This design was run with a modified .lib file in place of the original IHP SG13G2 PDK's. Gate delays, capacitances and power were changed (see the excerpt below), so these are not the results of the original IHP SG13G2. The PDK's .lef, .gds and wire RC files are unchanged.

$ cat src/rtl/top_level_mult.sv
// top_level_mult: multiplies NUM_PAIRS pairs of signed 16-bit operands held in
// a local byte-wide data memory and writes the 32-bit products back, big-endian.
// Optional build macro MULT_SHIFT_ADD_EN selects an iterative 16-cycle
// shift-add multiplier in place of the single-cycle multiply.

// Byte-wide data memory: combinational read, synchronous write, never reset.
module data_mem #(
  parameter int DEPTH = 256,
  parameter int AW    = 8
) (
  input  logic          clk,
  input  logic          we,
  input  logic [AW-1:0] addr,
  input  logic [7:0]    wdata,
  output logic [7:0]    rdata
);
  logic [7:0] core [0:DEPTH-1];

  assign rdata = core[addr];

  // single write port; contents survive reset on purpose
  always_ff @(posedge clk) begin
    if (we) core[addr] <= wdata;
  end
endmodule

module top_level_mult #(
  parameter int NUM_PAIRS = 16,
  parameter int SRC_BASE  = 0,
  parameter int DST_BASE  = 64,
  parameter int MEM_DEPTH = 256
) (
  input  logic clk,
  input  logic reset,
  output logic done
);
  localparam int AW = $clog2(MEM_DEPTH);
  localparam int PW = (NUM_PAIRS > 1) ? $clog2(NUM_PAIRS) : 1;

  typedef enum logic [1:0] {LOAD, MUL, STORE, DONE} state_t;

  state_t               state, nstate;
  logic [PW-1:0]        pair;
  logic [1:0]           bcnt;
  logic signed [15:0]   opa;    // operand(2k), multiplier
  logic signed [15:0]   opb;    // operand(2k+1), multiplicand
  logic signed [31:0]   prod;
  logic signed [31:0]   mcand;

  logic                 we;
  logic [AW-1:0]        addr;
  logic [7:0]           wdata;
  logic [7:0]           rdata;
  logic [AW-1:0]        src_addr;
  logic [AW-1:0]        dst_addr;
  logic                 last_pair;

  // pair k occupies 4 source bytes and 4 destination bytes, so {pair,bcnt} is the offset
  assign src_addr  = AW'(SRC_BASE) + AW'({pair, bcnt});
  assign dst_addr  = AW'(DST_BASE) + AW'({pair, bcnt});
  assign last_pair = (pair == PW'(NUM_PAIRS - 1));
  assign mcand     = 32'(opb);
  // bcnt 0 writes the MSB: bit offset = 8*(3-bcnt) = {~bcnt, 3'b000}
  assign wdata     = prod[{~bcnt, 3'b000} +: 8];

`ifdef MULT_SHIFT_ADD_EN
  logic [3:0]         step;
  logic signed [31:0] pp;

  // partial product for the current multiplier bit; bit 15 carries negative weight
  always_comb begin
    pp = '0;
    if (opa[step]) pp = (step == 4'd15) ? -(mcand <<< step) : (mcand <<< step);
  end
`endif

  data_mem #(.DEPTH(MEM_DEPTH), .AW(AW)) dm1 (
    .clk   (clk),
    .we    (we),
    .addr  (addr),
    .wdata (wdata),
    .rdata (rdata)
  );

  // next-state, memory address and write enable
  always_comb begin
    nstate = state;
    we     = 1'b0;
    addr   = src_addr;
    case (state)
      LOAD:  if (bcnt == 2'd3) nstate = MUL;
      MUL: begin
`ifdef MULT_SHIFT_ADD_EN
        if (step == 4'd15) nstate = STORE;
`else
        nstate = STORE;
`endif
      end
      STORE: begin
        addr = dst_addr;
        we   = 1'b1;
        if (bcnt == 2'd3) nstate = last_pair ? DONE : LOAD;
      end
      DONE:  nstate = DONE;
      default: nstate = LOAD;
    endcase
  end

  // state, counters, operand/product datapath and registered done
  always_ff @(posedge clk or negedge reset) begin
    if (!reset) begin
      state <= LOAD;
      pair  <= '0;
      bcnt  <= '0;
      opa   <= '0;
      opb   <= '0;
      prod  <= '0;
      done  <= 1'b0;
`ifdef MULT_SHIFT_ADD_EN
      step  <= '0;
`endif
    end else begin
      state <= nstate;
      done  <= (nstate == DONE);
      case (state)
        LOAD: begin
          case (bcnt)
            2'd0: opa[15:8] <= rdata;
            2'd1: opa[7:0]  <= rdata;
            2'd2: opb[15:8] <= rdata;
            default: opb[7:0] <= rdata;
          endcase
          bcnt <= bcnt + 2'd1;
`ifdef MULT_SHIFT_ADD_EN
          // accumulator starts clean for every pair
          if (bcnt == 2'd3) begin
            prod <= '0;
            step <= '0;
          end
`endif
        end
        MUL: begin
`ifdef MULT_SHIFT_ADD_EN
          prod <= prod + pp;
          step <= step + 4'd1;
`else
          prod <= mcand * 32'(opa);
`endif
        end
        STORE: begin
          bcnt <= bcnt + 2'd1;
          if (bcnt == 2'd3 && !last_pair) pair <= pair + PW'(1);
        end
        default: ;
      endcase
    end
  end
endmodule

$ cat config.mk
export PLATFORM = ihp-sg13g2
export DESIGN_NAME = top_level_mult
export DESIGN_NICKNAME = d
export VERILOG_FILES = /design/src/rtl/top_level_mult.sv
export SDC_FILE = /design/constraint.sdc
export NUM_CORES = 1
export LEC_CHECK = 0
export BUFFER_PORTS_ARGS = -buffer_cell sg13g2_buf_2
export CAP_MARGIN = 10
export CORE_AREA = 18 18 81 84
export DETAILED_ROUTE_END_ITERATION = 8
export DIE_AREA = 0 0 99 102
export GPL_ROUTABILITY_DRIVEN = 0
export LIB_FILES = /design/modified/sg13g2_stdcell_typ_1p20V_25C.lib
export SYNTH_ARGS = -nofsm -noshare
export SYNTH_HDL_FRONTEND = slang
export SYNTH_SLANG_ARGS = --single-unit
$ cat constraint.sdc
create_clock -name clk -period 1.16 [get_ports clk]
set_clock_uncertainty 0.2 [all_clocks]
set_input_delay 0.116 -clock clk [delete_from_list [all_inputs] [get_ports clk]]
set_output_delay 0.116 -clock clk [all_outputs]
set_load 0.005 [all_outputs]
$ cat ihp-sg13g2_excerpts/config.mk
# From ihp-sg13g2/config.mk (excerpt)
# A value set with ?= is a default, which the design's own settings replace.
export DONT_USE_CELLS += \
sg13g2_lgcp_1 \
sg13g2_sighold \
sg13g2_slgcp_1 \
sg13g2_dfrbp_2
export CORE_MARGIN ?= 17.5
export PLACE_DENSITY ?= 0.65
export MIN_ROUTING_LAYER    ?= Metal2
export MAX_ROUTING_LAYER    ?= Metal5
$ cat ihp-sg13g2_excerpts/tech.lef
# From ihp-sg13g2/lef/sg13g2_tech.lef (excerpt)
LAYER Metal1
  TYPE ROUTING ;
  DIRECTION HORIZONTAL ;
  PITCH 0.42 ;
  WIDTH 0.16 ;
END Metal1
LAYER Metal2
  TYPE ROUTING ;
  DIRECTION VERTICAL ;
  PITCH 0.48 ;
  WIDTH 0.20 ;
END Metal2
LAYER Metal3
  TYPE ROUTING ;
  DIRECTION HORIZONTAL ;
  PITCH 0.42 ;
  WIDTH 0.20 ;
END Metal3
LAYER Metal4
  TYPE ROUTING ;
  DIRECTION VERTICAL ;
  PITCH 0.48 ;
  WIDTH 0.20 ;
END Metal4
LAYER Metal5
  TYPE ROUTING ;
  DIRECTION HORIZONTAL ;
  PITCH 0.42 ;
  WIDTH 0.20 ;
END Metal5
# From ihp-sg13g2/lef/sg13g2_stdcell.lef (excerpt)
SITE CoreSite
  CLASS CORE ;
  SIZE 0.48 BY 3.78 ;
END CoreSite
$ cat ihp-sg13g2_excerpts/setRC.tcl
# From ihp-sg13g2/setRC.tcl (excerpt)
# kohm/um and pF/um, for estimates until the routed wires are extracted.
set_layer_rc -layer Metal2 -resistance 2.53519E-03 -capacitance 1.69121E-04
set_layer_rc -layer Metal3 -resistance 1.54329E-03 -capacitance 1.82832E-04
set_layer_rc -layer Metal4 -resistance 6.31424E-04 -capacitance 1.66454E-04
set_layer_rc -layer Metal5 -resistance 6.84051E-04 -capacitance 8.57431E-05
set_wire_rc -signal -resistance 2.07259E-03 -capacitance 1.73072E-04
set_wire_rc -clock -resistance 2.48603E-03 -capacitance 1.44812E-04
$ cat ihp-sg13g2_excerpts/modified/cells.lib
/* modified .lib (not the original values) */
/* An excerpt, not the whole library; the values are the modified ones that the flow read. Cells:
   for some kinds of gate, the type with the most instances after synthesis of run 1. It also covers
   part of the worst setup path after layout of run 1. Delay tables are given for some arcs of that
   path, cut to the rows and columns near its slews and loads. Where several tables fit an arc's
   edges, the slowest sets its delay; tables that set no delay on this path are left out. The other
   tables are samples, cut to their first index points. Everything else is left out. */
/* /design/modified/sg13g2_stdcell_typ_1p20V_25C.lib (modified) */
library (sg13g2_stdcell_typ_1p20V_25C) {
  delay_model : table_lookup;
  capacitive_load_unit (1,pf);
  leakage_power_unit : "1pW";
  time_unit : "1ns";
  voltage_unit : "1V";
  input_threshold_pct_fall : 50;
  input_threshold_pct_rise : 50;
  nom_voltage : 1.2;
  output_threshold_pct_fall : 50;
  output_threshold_pct_rise : 50;
  slew_lower_threshold_pct_fall : 20;
  slew_lower_threshold_pct_rise : 20;
  slew_upper_threshold_pct_fall : 80;
  slew_upper_threshold_pct_rise : 80;
  power_lut_template (POWER_7x7ds1) {
    variable_1 : input_transition_time;
    variable_2 : total_output_net_capacitance;
  }
  lu_table_template (TIMING_DELAY_7x7ds1) {
    variable_1 : input_net_transition;
    variable_2 : total_output_net_capacitance;
  }
  power_lut_template (passive_POWER_7x1ds1) {
    variable_1 : input_transition_time;
  }
  cell (sg13g2_a21o_1) {
    area : 12.7008;
    cell_leakage_power : 178.874;
    pin (X) {
      direction : "output";
      function : "((A1*A2)+B1)";
      timing () {
        related_pin : "B1";
        timing_sense : positive_unate;
        timing_type : combinational;
        when : "(A1 * !A2)";
        cell_fall (TIMING_DELAY_7x7ds1) {
          index_1 ("0.0186, 0.0966");
          index_2 ("0.001, 0.0234, 0.039");
          values ( \
            "0.069408, 0.11916, 0.14684", \
            "0.0943635, 0.144402, 0.172327" \
          );
        }
      }
    }
    pin (A1) {
      direction : "input";
      capacitance : 0.00220124;
    }
    pin (A2) {
      direction : "input";
      capacitance : 0.00227395;
    }
    pin (B1) {
      direction : "input";
      capacitance : 0.00213162;
    }
  }
  cell (sg13g2_and2_1) {
    area : 9.072;
    cell_leakage_power : 127.977;
    pin (X) {
      direction : "output";
      function : "(A*B)";
      timing () {
        related_pin : "A";
        timing_sense : positive_unate;
        timing_type : combinational;
        cell_rise (TIMING_DELAY_7x7ds1) {
          index_1 ("0.0186, 0.0966");
          index_2 ("0.001, 0.0234");
          values ( \
            "0.0596677, 0.121574", \
            "0.0886385, 0.151421" \
          );
        }
      }
    }
    pin (A) {
      direction : "input";
      capacitance : 0.00226288;
    }
    pin (B) {
      direction : "input";
      capacitance : 0.00225715;
    }
  }
  cell (sg13g2_dfrbpq_1) {
    area : 48.9888;
    cell_leakage_power : 362.466;
    pin (Q) {
      direction : "output";
      function : "IQ";
      timing () {
        related_pin : "CLK";
        timing_sense : non_unate;
        timing_type : rising_edge;
        cell_fall (TIMING_DELAY_7x7ds1) {
          index_1 ("0.0186, 0.0966");
          index_2 ("0.001, 0.0234");
          values ( \
            "0.0755997, 0.102468", \
            "0.0940281, 0.120958" \
          );
        }
      }
    }
    pin (CLK) {
      direction : "input";
      capacitance : 0.00265889;
      internal_power () {
        rise_power (passive_POWER_7x1ds1) {
          index_1 ("0.0186, 0.0966");
          values ( \
            "0.0125934, 0.012153" \
          );
        }
      }
    }
    pin (D) {
      direction : "input";
      capacitance : 0.00136284;
    }
    pin (RESET_B) {
      direction : "input";
      capacitance : 0.00488319;
    }
    ff (IQ,IQN) {
      clear : "RESET_B'";
      clocked_on : "CLK";
      next_state : "D";
    }
  }
  cell (sg13g2_dlygate4sd3_1) {
    area : 16.3296;
    pin (X) {
      direction : "output";
      function : "A";
      timing () {
        related_pin : "A";
        timing_sense : positive_unate;
        timing_type : combinational;
        cell_fall (TIMING_DELAY_7x7ds1) {
          index_1 ("0.0186, 0.0966");
          index_2 ("0.001, 0.0234, 0.039");
          values ( \
            "0.215358, 0.262231, 0.285916", \
            "0.241245, 0.288104, 0.311478" \
          );
        }
      }
    }
    pin (A) {
      direction : "input";
      capacitance : 0.00165193;
    }
  }
  cell (sg13g2_inv_1) {
    area : 5.4432;
    cell_leakage_power : 62.3732;
    pin (Y) {
      direction : "output";
      function : "!(A)";
      timing () {
        related_pin : "A";
        timing_sense : negative_unate;
        timing_type : combinational;
        cell_rise (TIMING_DELAY_7x7ds1) {
          index_1 ("0.0186, 0.0966, 0.174");
          index_2 ("0.001, 0.0234");
          values ( \
            "0.0111049, 0.0458443", \
            "0.02151, 0.0687847", \
            "0.026708, 0.0869562" \
          );
        }
      }
    }
    pin (A) {
      direction : "input";
      capacitance : 0.00318287;
    }
  }
  cell (sg13g2_mux2_1) {
    area : 18.144;
    cell_leakage_power : 253.729;
    pin (X) {
      direction : "output";
      function : "(!S*A0)+(S*A1)";
      timing () {
        related_pin : "A0";
        timing_sense : positive_unate;
        timing_type : combinational;
        cell_rise (TIMING_DELAY_7x7ds1) {
          index_1 ("0.0186, 0.0966");
          index_2 ("0.001, 0.0234");
          values ( \
            "0.0521009, 0.0986729", \
            "0.0755211, 0.122313" \
          );
        }
      }
      internal_power () {
        related_pin : "S";
        rise_power (POWER_7x7ds1) {
          index_1 ("0.0186, 0.0966");
          index_2 ("0.001, 0.0234, 0.039");
          values ( \
            "0.008986, 0.0093628, 0.00939002", \
            "0.00889558, 0.00925326, 0.00931108" \
          );
        }
      }
    }
    pin (A0) {
      direction : "input";
      capacitance : 0.00228005;
    }
    pin (A1) {
      direction : "input";
      capacitance : 0.00236538;
    }
    pin (S) {
      direction : "input";
      capacitance : 0.00414125;
    }
  }
  cell (sg13g2_nand2_1) {
    area : 7.2576;
    cell_leakage_power : 82.0581;
    pin (Y) {
      direction : "output";
      function : "!(A*B)";
      timing () {
        related_pin : "A";
        timing_sense : negative_unate;
        timing_type : combinational;
        cell_rise (TIMING_DELAY_7x7ds1) {
          index_1 ("0.0186, 0.0966");
          index_2 ("0.001, 0.0234, 0.039");
          values ( \
            "0.0140852, 0.0538534, 0.0806595", \
            "0.0270975, 0.0802981, 0.10806" \
          );
        }
      }
    }
    pin (A) {
      direction : "input";
      capacitance : 0.00259734;
    }
    pin (B) {
      direction : "input";
      capacitance : 0.00268031;
    }
  }
  cell (sg13g2_nor3_1) {
    area : 9.072;
    cell_leakage_power : 92.2316;
    pin (Y) {
      direction : "output";
      function : "!(A+B+C)";
      timing () {
        related_pin : "A";
        timing_sense : negative_unate;
        timing_type : combinational;
        cell_rise (TIMING_DELAY_7x7ds1) {
          index_1 ("0.0186, 0.0966");
          index_2 ("0.001, 0.0234");
          values ( \
            "0.0475953, 0.170873", \
            "0.0634508, 0.18785" \
          );
        }
      }
    }
    pin (A) {
      direction : "input";
      capacitance : 0.00355296;
    }
    pin (B) {
      direction : "input";
      capacitance : 0.00356627;
    }
    pin (C) {
      direction : "input";
      capacitance : 0.00342054;
    }
  }
  cell (sg13g2_o21ai_1) {
    area : 9.072;
    cell_leakage_power : 78.5168;
    pin (Y) {
      direction : "output";
      function : "!((A1+A2)*B1)";
      timing () {
        related_pin : "A1";
        timing_sense : negative_unate;
        timing_type : combinational;
        cell_rise (TIMING_DELAY_7x7ds1) {
          index_1 ("0.0186, 0.0966");
          index_2 ("0.001, 0.0234");
          values ( \
            "0.0494627, 0.165484", \
            "0.0705577, 0.189464" \
          );
        }
      }
    }
    pin (A1) {
      direction : "input";
      capacitance : 0.00387728;
    }
    pin (A2) {
      direction : "input";
      capacitance : 0.00384169;
    }
    pin (B1) {
      direction : "input";
      capacitance : 0.00369107;
    }
  }
  cell (sg13g2_xnor2_1) {
    area : 14.5152;
    cell_leakage_power : 202.558;
    pin (Y) {
      direction : "output";
      function : "!(A^B)";
      timing () {
        related_pin : "A";
        timing_sense : non_unate;
        timing_type : combinational;
        cell_rise (TIMING_DELAY_7x7ds1) {
          index_1 ("0.0186, 0.0966");
          index_2 ("0.001, 0.0234, 0.039");
          values ( \
            "0.027742, 0.0950716, 0.140937", \
            "0.0417883, 0.111477, 0.157528" \
          );
        }
      }
      internal_power () {
        related_pin : "B";
        rise_power (POWER_7x7ds1) {
          index_1 ("0.0186, 0.0966, 0.174");
          index_2 ("0.001, 0.0234");
          values ( \
            "0.013682, 0.0136252", \
            "0.013102, 0.0133732", \
            "0.0131116, 0.0133972" \
          );
        }
      }
    }
    pin (A) {
      direction : "input";
      capacitance : 0.00624019;
    }
    pin (B) {
      direction : "input";
      capacitance : 0.00564802;
    }
  }
}
The following results are with the modified .lib, not the original.
After elaboration in Yosys (flattened, before gate mapping)

Index checks and enable logic that the tools add are counted.
Widths: inputs -> output; s select.

Input bits: 2
Output and inout port bits: 1
Register bits after elaboration: 9
Logic and storage cells: 21

Mux-type cells: 4
$add $sub $neg: 2
Equality and inequality tests: 6
Reductions and logical operators: 5

Operators by type and width:

| cell                | count |
|---|---|
| $eq 2x2->1 const B  | 4 |
| $pmux 2 s4          | 1 |
| $mux 2              | 3 |
| $add 4x1->4 const B | 1 |
| $eq 4x4->1 const B  | 1 |
| $add 2x1->2 const B | 1 |
| $eq 2x1->1 const B  | 1 |
| $logic_not 2->1     | 1 |
| $reduce_and 2->1    | 1 |
| $reduce_or 2->1     | 1 |
| $logic_and 1x1->1   | 1 |
| $logic_not 1->1     | 1 |

Longest topological paths before layout

Gate-level depths: netlist of run 1.

Depth after elaboration: 5
Depth in mapped cells: 3
Gate-level depth less buffers: 3

Worst setup path after synthesis of run 1

Ideal clock, no wire load.

Path kind: flip-flop to flip-flop
Start point: register pair[2]
End point: register done
Path buffers: 0
Period minus slack after synthesis: 0.613 ns
Required time: 0.904 ns
Slack: 0.547 ns
Arrival time: 0.357 ns
Setup time: 0.056 ns
Stages on the path, launching flop included: 4
Cell sequence: dfrbpq_1 > nand4_1 > o21ai_1 > and2_1

Longest elaborated chain between the ends: 5

Ends and longest elaborated chain:

| what                   | RTL line | RTL |
|---|---|---|
| start, declared        | 43       | `logic [PW-1:0] pair;` |
| start signal, assigned | 152      | `if (bcnt == 2'd3 && !last_pair) pair <= pair + PW'(1);` |
| $eq 4x4->1             | 61       | `assign last_pair = (pair == PW'(NUM_PAIRS - 1));` |
| $mux 2 (2 in series)   | 102      | `if (bcnt == 2'd3) nstate = last_pair ? DONE : LOAD;` |
| $pmux 2 s4             | 90       | `case (state)` |
| $eq 2x2->1             | 124      | `done <= (nstate == DONE);` |
| end signal, assigned   | 124      |  |
| end, declared          | 35       | `output logic done` |

Every way passes these cells.
A chain may end at the register's enable or synchronous reset.

Worst setup path after layout of run 1

Start point: register pair[3]
End point: register pair[3]

Longest elaborated chain between the ends: 4
Elaborated cells between the ends (all ways): 5
Those cells by class: add/sub: 1; eq/ne: 1; reduce/logical: 3

Ends and longest elaborated chain:

| what                              | RTL line |
|---|---|
| $eq 4x4->1                        | 61 |
| $logic_not 1->1                   | 152 |
| $logic_and 1x1->1                 | 152 |
| $reduce_and 2->1 (no source line) | n/a |

Parallel ways exist; a longest one is shown, timed or not.

Use of the excerpt's cells after synthesis of run 1

Instances and area:

| cell                         | count | total area (um2) |
|---|---|---|
| dfrbpq_1                     | 9     | 440.9 |
| nand2_1                      | 4     | 29.0 |
| xnor2_1                      | 3     | 43.5 |
| mux2_1                       | 2     | 36.3 |
| a21o_1                       | 2     | 25.4 |
| and2_1                       | 2     | 18.1 |
| inv_1                        | 2     | 10.9 |
| nor3_1                       | 1     | 9.1 |
| o21ai_1                      | 1     | 9.1 |
| types not in the excerpt (6) | 7     | 79.8 |
| all cells                    | 33    | 702.2 |

Slew, load and delay along the final worst setup path of run 1

Loads are pin plus wire capacitance. Wire resistance can move a delay away from a plain table lookup.

Path kind: flip-flop to flip-flop
Clock arrival at the launching flip-flop: 0.0912 ns

Arcs:

| cell          | pins   | transitions | wire delay to the input (ns) | input slew (ns) | load capacitance (pF) | cell delay (ns) |
|---|---|---|---|---|---|---|
| dfrbpq_1      | CLK->Q | rise->fall  | 0.0000                       | 0.0324          | 0.0091                | 0.0886 |
| dlygate4sd3_1 | A->X   | fall->fall  | 0.0000                       | 0.0180          | 0.0040                | 0.2215 |
| a21o_1        | B1->X  | fall->fall  | 0.0000                       | 0.0239          | 0.0023                | 0.0740 |
| dlygate4sd3_1 | A->X   | fall->fall  | 0.0000                       | 0.0196          | 0.0025                | 0.2188 |

Arrival time: 0.6942 ns
Required time: 0.9973 ns
Slack: 0.3032 ns

The following results are with the modified .lib, not the original.
==> run_results.csv, run 1 <==
group,metric,value,unit
global_routing,grt_pass1_vias,292,
worst_setup_path,cp_max_fo,3,
synth,yosysTopAreaCell,"dfrbpq_1",
clock_network,cts_made_buffers,3,
timing,setup_viol,0,
run_status,violations,"hold timing",
finish,layout.cells.non_filler,52,
synth,post_synth_mux_area_share,8.010,%
timing,slew_viol_final,0,
finish,area_growth,36.69,%
synth,yosysSeqAreaShare,62.79,%
floorplan,io_pins,3,
route,drc,0,
timing,finalHoldViolCount,1,
synth,synth-simple-area-share,15.25,%
worst_setup_path,endpoint_kind,"register",
synth,yosysMostFrequentCell,"dfrbpq_1",
route,dr.pass1.iters,4,
clock_network,clkTransAtPathRegs,0.03,ns
global_routing,grt-ovfl-total,0,
placement,dp_hpwl,642.1,um
clock_network,cts_tree,"built",
synth,synth.distinct_cells,15,
worst_setup_path,arrival,0.69,ns
power_and_ir_drop,power_leakage,126.0,nW
synth,avgSynthCellArea,21.28,um2
floorplan,tap_cells,0,
global_routing,grt_max_degree,9,
worst_setup_path,crit_buf_inv,2,
synth,synth_ff_type,"dfrbpq_1",
clock_network,root_buffer,"buf_2",
floorplan,dieArea,10100,um2
placement,io_buffers,2,
timing,tightestPinTransition,0.1331,ns
power_and_ir_drop,powerDensity,633.2,nW/um2
route,drtAntennaViolNets,0,
power_and_ir_drop,max-vdd-ir-drop,2.073,mV
worst_setup_path,crit_top_cell,"dlygate4sd3_1",
finish,drive_above_1_share,13.46,%
worst_setup_path,crit_type,"register to register",
timing,post-route-min-period,0.8568,ns
worst_setup_path,path_cells,"dlygate4sd3_1 > a21o_1 > dlygate4sd3_1",
clock_network,cts_sinks,9,
timing,drv_fanout,0,
route,routedWlPerCell,19.02,um
synth,synth_comb_area_leader,"simple AND/OR/NAND/NOR gates",
floorplan,die_x,99,um
synth,synth_xor_area_share,6.202,%
synth,synth_top_area_share,62.79,%
worst_hold_path,min_path_type,"register to register",
finish,antenna_cells,0,
run_status,status,"finished with violations",
floorplan,chipHeight,102,um
synth,ys_ff_latch,9,
route,initialDrtViolationCount,15,
clock_network,worstSkewPairLatency,0.09,ns
worst_setup_path,cp.required,1.00,ns
worst_setup_path,start_kind,"register",
route,via_count,270,
synth,synth_nets,35,
synth,synth_compound_area_share,6.202,%
synth,synth_warnings,1,
synth,synthTopCellsByArea,"dfrbpq_1, xnor2_1, mux2_1",
timing,period_share,73.87,%
clock_network,htreeDepth,1,
finish,nets,55,
synth,netlist_area,702.2,um2
timing,tns,0,ns
route,wl,989,um
synth,netlist_instances,33,
worst_setup_path,slowest_stage,"dlygate4sd3_1",
route,via_per_inst,5.192,
timing,whs,-0.003311,ns
job,maxCapViolCount,0,
global_routing,track_usage,1.669,%
global_routing,grt_pass1_wl,1699,um
placement,place_inst,36,
worst_setup_path,slowest_delay,0.22,ns
synth,ys_top_cells_by_count,"dfrbpq_1, nand2_1, xnor2_1",
timing,fmax,1.167,GHz
clock_network,cts_setup_buffers,0,
power_and_ir_drop,total_power,0.6077,mW
timing,rsz0062_at_grt,"false",
global_routing,antenna_found_initial,0,
clock_network,cts_buffer_depth,2,
floorplan,rows,17,
worst_setup_path,cp_top_family,"buffers and inverters",
floorplan,start_util,17.51,%
floorplan,core,4010,um2
timing,max_slew_margin,94.69,%
## where the power goes
group	internal, mW	switching, mW	total (mW)
sequential	0.463	0	0.463
combinational	0.00330	0.00394	0.00725
clock	0.0706	0.0662	0.137
total	0.537	0.0702	0.608
## worst paths after layout
path | start | to | slack (ns) | depth (start not counted)
max reg2reg | pair[3]$_DFFE_PN0P_ | pair[3]$_DFFE_PN0P_ | 0.30 | 3
max in group asynchronous | reset | bcnt[1]$_DFFE_PN0P_ | 0.49 | 3
min | pair[1]$_DFFE_PN0P_ | pair[1]$_DFFE_PN0P_ | -0.003 | 2
min in group asynchronous | reset | pair[3]$_DFFE_PN0P_ | 0.12 | 2
max | pair[3]$_DFFE_PN0P_ | pair[3]$_DFFE_PN0P_ | 0.30 | 3
min reg2reg | pair[1]$_DFFE_PN0P_ | pair[1]$_DFFE_PN0P_ | -0.003 | 2
## cell families after synthesis
logic type,after synthesis
AO/OA/AOI/OAI,4
XOR/XNOR,3
AND/OR/NAND/NOR,12
multiplexers,3
flip-flops,9
buffers and inverters,2
## per-layer routing
| layer | GRT usage [%] | part of all wire (%) | up-vias | wire [um] |
|---|---|---|---|---|
| Metal1 | - | - | 161 | - |
| Metal2 | 4.043 | 54 | 107 | 537 |
| Metal3 | 2.750 | 45 | 2 | 444 |
| Metal4 | 0 | 0.71 | 0 | 7 |
| Metal5 | 0 | 0 | - | 0 |
## worst reg2reg max path: cells and delay by family (launching register included)
| family | cells | stage delay (ns) |
|---|---|---|
| buffers and inverters | 2 | 0.44 |
| DFF | 1 | 0.09 |
| AOI/OAI and AO/OA | 1 | 0.07 |
## timing repair
| item | CTS | global route |
|---|---|---|
| hold buffers | 12 | 0 |
| gates resized for setup | 0 | 0 |
| endpoints found under the hold margin | 10 | 0 |
## through the flow
step / worst slack (ns) / instance area [um2] / utilization [%]
6_report: 0.3032 / 959.8 / 23.94
3_5_place_dp: 0.4971 / 727.6 / 18.14
3_3_place_gp: 0.5060 / 727.6 / 18.14
5_1_grt: 0.2637 / 959.8 / 23.94
4_1_cts: 0.3059 / 959.8 / 23.94
2_1_floorplan: 0.5468 / 702.2 / -
## layout make-up
class	count	area, um2
fill	278	3050
sequential	9	440.9
multi-input combinational	22	250.4
timing repair buffer	15	221.4
clock buffer	4	36.29
inverter	2	10.89
## layout by cell type (no fill, tap or decap), types with 2 or more instances in the layout
cell	count
a21o_1	2
and2_1	2
buf_2	6
dfrbpq_1	9
dlygate4sd3_1	12
inv_1	2
mux2_1	2
nand2_1	4
nand4_1	2
xnor2_1	3
## flip-flops by register name (all words and copies together), names as in the netlist
register and cells:
done 1, state 2, bcnt 2, pair 4
Power figures use the tool's default switching activity.
==> inputs of run 2 (changes only) <==
Clock period 1.16 ns to 0.8 ns, I/O delays scaled along.
The following results are with the modified .lib, not the original.
==> run 2 against run 1 <==
Effect of this change:
- the flow now finishes without violations
- register-to-register slack got worse by 0.23 ns
- combinational power increased by 46%
- maximum frequency is 18% higher
- die area unchanged
- flip-flop and latch count unchanged
- count of clock-buffer cells in the layout stayed put
- hold slack better by 0.018 ns
- wire length up 13%
- worst setup slack got worse by 0.23 ns
- total power up 46%
- first-iteration DRC count decreased by 6.7%
- critical path type unchanged
- largest power group unchanged
- highest routed layer unchanged
==> run_results.csv, run 2 (synthesis gave the netlist of run 1 again) <==
group,metric,value,unit
finish,final_cell_mix,"dlygate4sd3_1, dfrbpq_1, buf_2",
power_and_ir_drop,powerDensity,930.7,nW/um2
placement,io_buffers,2,
finish,largest_register_ffs,4,
route,initialDrtViolationCount,14,
placement,dp_hpwl,599.3,um
floorplan,tap_cells,0,
route,routedWlPerCell,21.48,um
timing,tns,0,ns
worst_setup_path,slowest_delay,0.23,ns
worst_setup_path,cp_max_fo,4,
clock_network,hold_buffers,11,
job,maxCapViolCount,0,
finish,multi_input_area,250.4,um2
timing,rsz0062_at_grt,"false",
timing,max_slew_margin,94.90,%
route,via_per_inst,5.827,
route,route.metal3.wl,497,um
worst_hold_path,min_path_type,"register to register",
worst_setup_path,cp.required,0.64,ns
route,wl_metal2,583,um
route,wl,1117,um
timing,setup_viol,0,
clock_network,htreeDepth,1,
floorplan,chipHeight,102,um
floorplan,die_x,99,um
route,via_count,303,
worst_setup_path,crit_type,"register to register",
route,dr.pass1.iters,3,
worst_hold_path,min_from,"pair[3]$_DFFE_PN0P_",
clock_network,cts_tree,"built",
worst_setup_path,rr_endpoint,"pair[0]$_DFFE_PN0P_",
finish,final_common_cell,"dlygate4sd3_1",
worst_hold_path,hold_path_end,"pair[2]$_DFFE_PN0P_",
finish,drive_above_1_share,13.46,%
worst_setup_path,arrival,0.57,ns
timing,post-route-min-period,0.7292,ns
finish,fillers,287,
worst_hold_path,worstHoldPathCells,2,
floorplan,dieArea,10100,um2
floorplan,rows,17,
timing,drv_fanout,0,
floorplan,start_util,17.51,%
worst_setup_path,path_cells,"dlygate4sd3_1 > inv_1 > nand4_1 > xnor2_1",
finish,largest_registers,"pair x4, bcnt x2, state x2",
clock_network,cts_sinks,9,
power_and_ir_drop,max-vdd-ir-drop,2.399,mV
timing,finalHoldViolCount,0,
clock_network,clkTransAtPathRegs,0.03,ns
clock_network,cts_buffer_depth,2,
finish,nets,55,
worst_setup_path,slowest_stage,"dlygate4sd3_1",
global_routing,grt-ovfl-total,0,
floorplan,io_pins,3,
finish,area_growth,35.40,%
finish,antenna_cells,0,
global_routing,grt_pass1_wl,1936,um
global_routing,track_usage,1.929,%
timing,slew_viol_final,0,
floorplan,core,4010,um2
worst_setup_path,rr_startpoint,"state[0]$_DFF_PN0_",
finish,largest-register,"pair",
worst_setup_path,endpoint_kind,"register",
route,drc,0,
worst_setup_path,start_kind,"register",
global_routing,grt_max_degree,9,
worst_setup_path,reg2regPathDepth,4,
clock_network,root_buffer,"buf_2",
clock_network,cts_resized,0,
global_routing,antenna_found_initial,0,
timing,tightestPinTransition,0.1278,ns
global_routing,grt_pass1_vias,330,
worst_setup_path,r2r_slack,0.07,ns
finish,seqCellArea,440.9,um2
power_and_ir_drop,power_leakage,124.9,nW
timing,period_share,91.15,%
clock_network,worstSkewPairLatency,0.09,ns
clock_network,cts_made_buffers,3,
clock_network,cts_setup_buffers,0,
route,wl_metal4,37,um
run_status,status,"complete, no violations",
timing,whs,0.01471,ns
route,drtAntennaViolNets,0,
timing,fmax,1.371,GHz
-- run 2: power by group --
| group | switching [mW] | total (mW) | internal, mW |
|---|---|---|---|
| Clock | 0.0998 | 0.202 | 0.103 |
| Sequential | 0 | 0.672 | 0.672 |
| Combinational | 0.00579 | 0.0106 | 0.00478 |
-- run 2: through the flow --
stage	setup slack (ns)	instances	power [mW]	cell area [um2]	utilization, %
3_5_place_dp	0.1531	37	0.6856	734.8	18.33
3_3_place_gp	0.1653	37	0.6855	734.8	18.33
6_report	0.07080	52	0.8848	950.7	23.71
4_1_cts	0.06262	52	0.8902	950.7	23.71
2_1_floorplan	0.1868	33	0.6783	702.2	-
5_1_grt	0.04249	52	0.9155	950.7	23.71
-- run 2: worst max-delay path: cells and delay by family (launching register included) --
family,cells,cell delay [ns]
XOR/XNOR,1,0.05
buffers and inverters,2,0.27
flip-flops,1,0.09
AND/OR/NAND/NOR,1,0.07
-- run 2: area by class of cell --
type                       instances  area share [%]
clock buffer                       4           3.817
timing repair buffer              15           22.33
sequential                         9           46.37
inverter                           2           1.145
multi-input combinational         22           26.34
-- run 2: worst max path at each step --
stage | to | depth (start not counted) | startpoint
after global placement | pair[2]$_DFFE_PN0P_ | 3 | bcnt[0]$_DFFE_PN0P_
after global routing | pair[0]$_DFFE_PN0P_ | 3 | state[1]$_DFF_PN0_
after detailed placement | pair[2]$_DFFE_PN0P_ | 3 | bcnt[0]$_DFFE_PN0P_
final | pair[0]$_DFFE_PN0P_ | 4 | state[0]$_DFF_PN0_
after floorplan | done$_DFF_PN0_ | 3 | pair[2]$_DFFE_PN0P_
after CTS | pair[0]$_DFFE_PN0P_ | 4 | state[0]$_DFF_PN0_
-- run 2: per-layer routing --
metal	up-vias	GRT usage (%)	share of wire, %
Metal1	160	-	-
Metal2	135	4.984	52
Metal3	8	2.936	44
Metal4	0	0	3.3
Metal5	-	0	0
==> inputs of run 3 (changes only) <==
Settings changed: PLACE_DENSITY from default to 0.4.
The following results are with the modified .lib, not the original.
==> run 3 against run 2 <==
Effect of this change:
- via count down 1.7%
- combinational power up 5%
- clock power about the same
- flip-flop and latch count unchanged
- die area unchanged
- sequential power about the same
- register-to-register slack about the same
- utilization down 0.59 points
- non-clock buffer count down 2
- global-route usage down 0.17 points
- worst setup slack worse by 0.0061 ns
- critical endpoint unchanged
==> run_results.csv, run 3 (synthesis gave the netlist of run 1 again) <==
group,metric,value,unit
run_status,status,"complete, no violations",
floorplan,dieArea,10100,um2
route,dr.pass1.iters,4,
timing,whs,0.001804,ns
clock_network,cts_made_buffers,3,
route,routedWlPerCell,20.36,um
timing,drv_fanout,0,
worst_hold_path,min_path_type,"register to register",
worst_setup_path,arrival,0.57,ns
finish,area_growth,32.04,%
placement,placed_area,727.6,um2
finish,layout.cells.non_filler,50,
finish,antenna_cells,0,
power_and_ir_drop,pwr-share-comb,1.3,%
placement,place_inst,36,
power_and_ir_drop,intPower,0.7794,mW
worst_setup_path,endpoint_kind,"register",
clock_network,cts_tree,"built",
clock_network,hold_buffers,10,
global_routing,antenna_found_initial,0,
timing,tns,0,ns
finish,design_area,927.2,um2
power_and_ir_drop,total_power,0.8827,mW
timing,post-route-min-period,0.7353,ns
power_and_ir_drop,p_switching,0.1032,mW
timing,rsz0062_at_grt,"false",
floorplan,io_pins,3,
worst_setup_path,cp.required,0.63,ns
route,drtAntennaViolNets,0,
timing,worst_slack,0.06465,ns
global_routing,track_usage,1.763,%
finish,largest_registers,"pair x4, bcnt x2, state x2",
finish,nets,53,
placement,dp_hpwl,640.9,um
finish,largest-register,"pair",
clock_network,htreeDepth,1,
global_routing,grt_pass1_wl,1857,um
worst_setup_path,r2r_slack,0.06,ns
floorplan,rows,17,
route,initialDrtViolationCount,24,
floorplan,start_util,17.51,%
finish,final_cell_mix,"dlygate4sd3_1, dfrbpq_1, buf_2",
power_and_ir_drop,max-vdd-ir-drop,2.273,mV
job,maxCapViolCount,0,
finish,largest_register_ffs,4,
global_routing,grt_max_degree,6,
clock_network,root_buffer,"buf_2",
timing,tightestPinTransition,0.1530,ns
placement,io_buffers,2,
timing,max_slew_margin,93.90,%
timing,slew_viol_final,0,
floorplan,die_x,99,um
clock_network,cts_setup_buffers,0,
floorplan,tap_cells,0,
clock_network,worstSkewPairLatency,0.09,ns
global_routing,grt-ovfl-total,0,
worst_setup_path,rr_startpoint,"state[1]$_DFF_PN0_",
route,drc,0,
worst_setup_path,cp_max_fo,4,
floorplan,core,4010,um2
clock_network,cts_sinks,9,
power_and_ir_drop,powerDensity,952.1,nW/um2
worst_setup_path,cp-startpoint,"state[1]$_DFF_PN0_",
timing,period_share,91.92,%
clock_network,clkTransAtPathRegs,0.03,ns
worst_setup_path,cp-endpoint,"pair[0]$_DFFE_PN0P_",
timing,fmax,1.360,GHz
floorplan,chipHeight,102,um
worst_setup_path,rr_endpoint,"pair[0]$_DFFE_PN0P_",
placement,pre_cts_ws,0.1302,ns
timing,setup_viol,0,
finish,final_common_cell,"dlygate4sd3_1",
route,wl,1018,um
worst_setup_path,crit_type,"register to register",
clock_network,cts_resized,0,
worst_setup_path,reg2regPathDepth,3,
route,via_per_inst,5.960,
power_and_ir_drop,clkPwrFrac,22.6,%
power_and_ir_drop,power_leakage,126.3,nW
global_routing,grt_pass1_vias,301,
finish,fin_util,23.12,%
power_and_ir_drop,swShare,11.69,%
finish,drive_above_1_share,14.00,%
worst_setup_path,start_kind,"register",
clock_network,cts_buffer_depth,2,
route,via_count,298,
timing,finalHoldViolCount,0,
power_and_ir_drop,seq_power_share,76.1,%
[run 3: cell count changes in the layout (fill, tap and decap cells not counted)]
cell / change
buf_1: -1
dlygate4sd3_1: -1
[run 3: how the worst min path moves through the flow]
stage,end,cells after the start,startpoint,slack [ns]
after floorplan,bcnt[0]$_DFFE_PN0P_,0,reset,-0.07
after global placement,bcnt[1]$_DFFE_PN0P_,1,bcnt[1]$_DFFE_PN0P_,-0.07
after detailed placement,bcnt[1]$_DFFE_PN0P_,1,bcnt[1]$_DFFE_PN0P_,-0.07
after CTS,bcnt[1]$_DFFE_PN0P_,3,state[0]$_DFF_PN0_,0.004
after global routing,pair[2]$_DFFE_PN0P_,2,pair[3]$_DFFE_PN0P_,0.03
final,bcnt[1]$_DFFE_PN0P_,3,state[0]$_DFF_PN0_,0.002
[run 3: worst max-delay path: stages (launching register included)]
cell and delay (ns):
dfrbpq_1 0.10, dlygate4sd3_1 0.24, nand4_1 0.08, xnor2_1 0.05
[run 3: metal layers]
layer   GRT usage, %  share of wire [%]  wire length (um)  vias to the layer above
Metal1             -                  -                 -                      155
Metal2         3.855                 46               470                      141
Metal3         3.233                 53               542                        2
Metal4             0               0.49                 5                        0
Metal5             0                  0                 0                        -
[run 3: layout make-up]
class                      instances  area [um2]
timing repair buffer              13       188.7
fill                             281        3083
multi-input combinational         22       250.4
inverter                           2       10.89
clock buffer                       4       36.29
sequential                         9       440.9
[run 3: power groups by stage]
stage | Combinational, mW | Sequential (mW) | Clock (mW)
6_report | 0.0111 | 0.672 | 0.200
5_1_grt | 0.0124 | 0.671 | 0.224
4_1_cts | 0.0113 | 0.672 | 0.206
3_5_place_dp | 0.00802 | 0.678 | 0
3_3_place_gp | 0.00826 | 0.678 | 0
2_1_floorplan | 0.00000321 | 0.678 | 0
